**src/rtl/seq_divider.sv**
```systemverilog
// Sequential unsigned restoring divider: one quotient bit per clock.
// Start accepted in IDLE or DONE; quotient/remainder/div_by_zero update only on entry to DONE.
module seq_divider #(
    parameter int unsigned dw = 8
) (
    input  logic          clk,
    input  logic          reset_n,
    input  logic          start,
    input  logic [dw-1:0] dividend,
    input  logic [dw-1:0] divisor,
    output logic          busy,
    output logic          done,
    output logic [dw-1:0] quotient,
    output logic [dw-1:0] remainder,
    output logic          div_by_zero
);

    localparam int unsigned CW = $clog2(dw);

    localparam logic [1:0] S_IDLE = 2'd0;
    localparam logic [1:0] S_RUN  = 2'd1;
    localparam logic [1:0] S_DONE = 2'd2;

    logic [1:0]    state_q, state_d;
    logic [dw-1:0] a_q, a_d;
    logic [dw-1:0] b_q, b_d;
    // The stored partial remainder is always below the divisor, so its top bit is
    // implicitly zero; the full dw+1-bit value exists only as p_shift below.
    logic [dw-1:0] p_q, p_d;
    logic [CW-1:0] cnt_q, cnt_d;
    logic [dw-1:0] quotient_q, quotient_d;
    logic [dw-1:0] remainder_q, remainder_d;
    logic          div_by_zero_q, div_by_zero_d;
    logic          busy_q, busy_d;
    logic          done_q, done_d;

    logic [dw:0]   p_shift;
    logic [dw-1:0] p_sub;
    logic [dw-1:0] p_step;
    logic [dw-1:0] a_next;
    logic          ge;

    // One restoring step: shift in the next dividend bit, subtract if it fits.
    always_comb begin
        p_shift = {p_q, a_q[dw-1]};
        ge      = (p_shift >= {1'b0, b_q});
        p_sub   = p_shift[dw-1:0] - b_q;
        p_step  = ge ? p_sub : p_shift[dw-1:0];
        a_next  = {a_q[dw-2:0], ge};
    end

    always_comb begin
        state_d       = state_q;
        a_d           = a_q;
        b_d           = b_q;
        p_d           = p_q;
        cnt_d         = cnt_q;
        quotient_d    = quotient_q;
        remainder_d   = remainder_q;
        div_by_zero_d = div_by_zero_q;

        case (state_q)
            S_IDLE, S_DONE: begin
                state_d = S_IDLE;
                if (start) begin
                    a_d   = dividend;
                    b_d   = divisor;
                    p_d   = '0;
                    cnt_d = '0;
                    if (divisor != '0) begin
                        state_d = S_RUN;
                    end else begin
                        state_d       = S_DONE;
                        quotient_d    = '1;
                        remainder_d   = dividend;
                        div_by_zero_d = 1'b1;
                    end
                end
            end
            S_RUN: begin
                a_d   = a_next;
                p_d   = p_step;
                cnt_d = cnt_q + CW'(1);
                if (cnt_q == CW'(dw - 1)) begin
                    state_d       = S_DONE;
                    quotient_d    = a_next;
                    remainder_d   = p_step;
                    div_by_zero_d = 1'b0;
                end
            end
            default: state_d = S_IDLE;
        endcase

        busy_d = (state_d == S_RUN);
        done_d = (state_d == S_DONE);
    end

    always_ff @(posedge clk or negedge reset_n) begin
        if (!reset_n) begin
            state_q       <= S_IDLE;
            a_q           <= '0;
            b_q           <= '0;
            p_q           <= '0;
            cnt_q         <= '0;
            quotient_q    <= '0;
            remainder_q   <= '0;
            div_by_zero_q <= 1'b0;
            busy_q        <= 1'b0;
            done_q        <= 1'b0;
        end else begin
            state_q       <= state_d;
            a_q           <= a_d;
            b_q           <= b_d;
            p_q           <= p_d;
            cnt_q         <= cnt_d;
            quotient_q    <= quotient_d;
            remainder_q   <= remainder_d;
            div_by_zero_q <= div_by_zero_d;
            busy_q        <= busy_d;
            done_q        <= done_d;
        end
    end

    assign busy        = busy_q;
    assign done        = done_q;
    assign quotient    = quotient_q;
    assign remainder   = remainder_q;
    assign div_by_zero = div_by_zero_q;

endmodule

```
**config.mk**
```make
export PLATFORM = ihp-sg13g2
export DESIGN_NAME = seq_divider
export DESIGN_NICKNAME = d
export VERILOG_FILES = /design/src/rtl/seq_divider.sv
export SDC_FILE = /design/constraint.sdc
export NUM_CORES = 1
export LEC_CHECK = 0
export ABC_AREA = 1
export BUFFER_PORTS_ARGS = -buffer_cell sg13g2_buf_4
export CORE_MARGIN = 20
export CORE_UTILIZATION = 46
export CTS_CLUSTER_DIAMETER = 60
export DETAILED_ROUTE_END_ITERATION = 6
export PLACE_DENSITY = 0.68
export SLEW_MARGIN = 25
export SYNTH_ARGS = -nofsm -noshare
export SYNTH_HDL_FRONTEND = slang
export SYNTH_SLANG_ARGS = --single-unit
```
**constraint.sdc**
```tcl
create_clock -name clk -period 1.5 [get_ports clk]
set_input_delay 0.15 -clock clk [delete_from_list [all_inputs] [get_ports clk]]
set_output_delay 0.15 -clock clk [all_outputs]
set_load 0.005 [all_outputs]
```
==> qor.csv <==
stage,metric,value,unit
status,status,finished with violations,
status,violations,setup timing,
synthesis,synth-main-ff-cell,dfrbpq_1,
timing,final-setup-viol-count,6,
global_routing,grt_util_metal2,0.156,
clock_tree,clk-insertion-delay-late,0.23,ns
routing,wl,7.88,mm
critical_path,cp.arrival,1.64,ns
synthesis,yosys-top-cells-area,"dfrbpq_1 54%, nand2_1 9.8%, o21ai_1 4.4%, nor2_1 3.8%, nand2_2 3.4%",
critical_path,end_kind,flip-flop,
routing,drt_iter0_markers,92,
global_routing,metal3_usage,0.106,
synthesis,synth_warnings,1,
clock_tree,cts-root-buf,buf_4,
clock_tree,cts_tree,built,
routing,postRouteAntennaNets,0,
finish,n_antenna_cell,0,
place,dpl_worst_slack,-0.0364,ns
critical_path,rr_worst_depth,19,
critical_path,reg2reg_to,p_q[0],
global_routing,grt_overflow,0,
global_routing,grt_max_degree,9,
finish,nNetsFinal,385,
floorplanning,num_rows,24,
critical_path,max_stage_delay,0.21,ns
synthesis,avgSynthCellArea,15.7,sq um
synthesis,synth_top_area_frac,0.541,
critical_path,critPathKind,reg -> reg,
routing,post_drt_wl_per_cell,21.5,microns
synthesis,ys_seq_area_frac,0.541,
floorplanning,dieArea,18300,sq um
global_routing,grtUsagemetal4,0.00210,
floorplanning,ios,38,
clock_tree,cts_max_level,3,
timing,finalCritPeriodShare,1.03,
place,numPortBuffers,37,
synthesis,syn_nets,284,
finish,drive_above_1_share,0.273,
critical_path,path_max_fanout,4,
timing,fmax,0.646,GHz
routing,avgViaCountPerCell,5.36,
place,place_congestion,0.500,
synthesis,syn_area,4160,sq um
floorplanning,fp.dieH,135,microns
clock_tree,clk_pin_slew,0.05,ns
floorplanning,die_w,135,microns
timing,hold_viol,0,
timing,fin_ws,-0.0471,ns
global_routing,grt_pass1_vias,2065,
synthesis,yosysMostFrequentCell,nand2_1,
synthesis,synth-seq-cells,46,
global_routing,grt_first_pass_wirelength,12.7,mm
clock_tree,cts.sinks,46,
critical_path,start_kind,flip-flop,
routing,vias,1961,
floorplanning,start_util,0.485,
critical_path,crit_chain,"nor2_2, o21ai_1, nand2_1, nand2_2, nand2_2, nand2_2, nand2_2, nand2_2, nand2_2, nand2_2, nand2_2, nand2_2, nand2_2, nand2_2, buf_2, nand2_2, nand2_2, nand3_1, o21ai_1",
hold_path,min_path_type,in -> async,
routing,drtPass1Iterations,4,
timing,worst_pin_slew,0.218,ns
timing,slew_headroom,0.913,
timing,rsz0062_at_grt,true,
synthesis,synth_largest_area_cell,dfrbpq_1,
job,drv_cap,0,
timing,skew,0.00498,ns
finish,nFillCells,462,
global_routing,antenna_found_initial,0,
critical_path,reg2reg_slack,-0.05,ns
synthesis,syn_inst,265,
global_routing,grt_use_total,0.0644,
critical_path,crit_slowest_cell,dfrbpq_2,
timing,drv_fanout,0,
critical_path,cp_data_required_time,1.59,ns
global_routing,top_usage_layer,Metal2,
synthesis,yosys-top-cells-count,"56 x nand2_1, 46 x dfrbpq_1, 23 x inv_1, 22 x nor2_1, 20 x o21ai_1",
timing,final_max_slew_viol_count,0,
critical_path,r2r_start,p_q[0],
clock_tree,cts_buffers,9,
timing,fin_crit,1.55,ns
critical_path,path_common_cell,nand2_2,
clock_tree,clock_path_buffers,2,
floorplanning,core-area,8580,sq um
floorplanning,n_tap_cell,0,
routing,drc_errors,0,
synthesis,yosysUniqueCellTypes,23,
finish,area_delta_synth_final,28.1,%
place,dp_hpwl,5.92,mm
==> per-layer routing <==
| layer | vias up | wire [microns] | part of all wire |
|---|---|---|---|
| Metal1 | 1092 | - | - |
| Metal2 | 830 | 4110 | 0.52 |
| Metal3 | 34 | 3540 | 0.45 |
| Metal4 | 5 | 207 | 0.026 |
| Metal5 | - | 25 | 0.0032 |
==> worst max-delay path, delay by kind of cell (launching register included) <==
family                 cells  cell delay, ns
buffers and inverters      1            0.09
AO/OA/AOI/OAI              2            0.18
flip-flops                 1            0.21
AND/OR/NAND/NOR           16            0.93
==> how the worst max path moves through the flow <==
stage,slack [ns],startpoint,depth (start not counted),to
final,-0.05,p_q[0],19,p_q[0]
after global placement,0.03,b_q[0],21,remainder[4]
after global routing,-0.16,b_q[1],20,p_q[0]
after detailed placement,-0.04,p_q[0],18,remainder[7]
after floorplan,0.10,b_q[0],20,remainder[1]
after CTS,-0.005,b_q[1],21,remainder[2]
==> flip-flops by register name, indices dropped and copies added, names as in the netlist <==
name	cells
p_q	8
cnt_q	3
div_by_zero	1
b_q	8
done	1
state_q	1
a_q	8
quotient	8
remainder	8
==> kinds of logic after synthesis <==
logic type | Yosys count | synth area share
multiplexers | 1 | 0.00436
XOR/XNOR | 11 | 0.0383
flip-flops | 46 | 0.541
AND/OR/NAND/NOR | 117 | 0.231
buffers and inverters | 37 | 0.0549
AO/OA/AOI/OAI | 53 | 0.131
==> what timing repair did <==
action	4_1_cts	5_1_grt
hold buffers	0	0
resized for setup	6	17
endpoints found under the setup margin	13	17
endpoints found under the hold margin	0	0
pin swaps	4	9
setup buffers	26	11
==> cells in the final DEF (no fill, tap or decap), drive strengths merged <==
cell type	n
buf	105
nand2	69
dfrbpq	46
inv	33
nor2	25
a21oi	21
o21ai	20
xnor2	7
nand2b	7
nand3	7
a22oi	7
a21o	5
xor2	4
nor2b	4
nand4	3
nand3b	1
or2	1
mux2	1
==> layout make-up <==
| class | instances | area [sq um] | area share |
|---|---|---|---|
| Timing Repair Buffer | 96 | 1000 | 0.188 |
| Clock inverter | 2 | 10.9 | 0.00204 |
| Inverter | 31 | 194 | 0.0364 |
| Clock buffer | 9 | 131 | 0.0245 |
| Sequential cell | 46 | 2260 | 0.423 |
| Multi-Input combinational cell | 182 | 1740 | 0.326 |
==> per-stage QoR <==
step	util	hold slack, ns	std cells	cell area, sq um	setup TNS [ns]
floorplan	-	0.247	265	4160	0
global placement	0.569	0.286	327	4880	0
detailed placement	0.569	0.295	327	4880	-0.143
CTS	0.611	0.0919	364	5240	-0.00908
global route	0.622	0.0768	366	5330	-1.75
finish	0.622	0.107	366	5330	-0.173
Power is left out: the tool's default activity adds up to more than one toggle a clock period on the data nets, which glitch-free logic cannot reach.
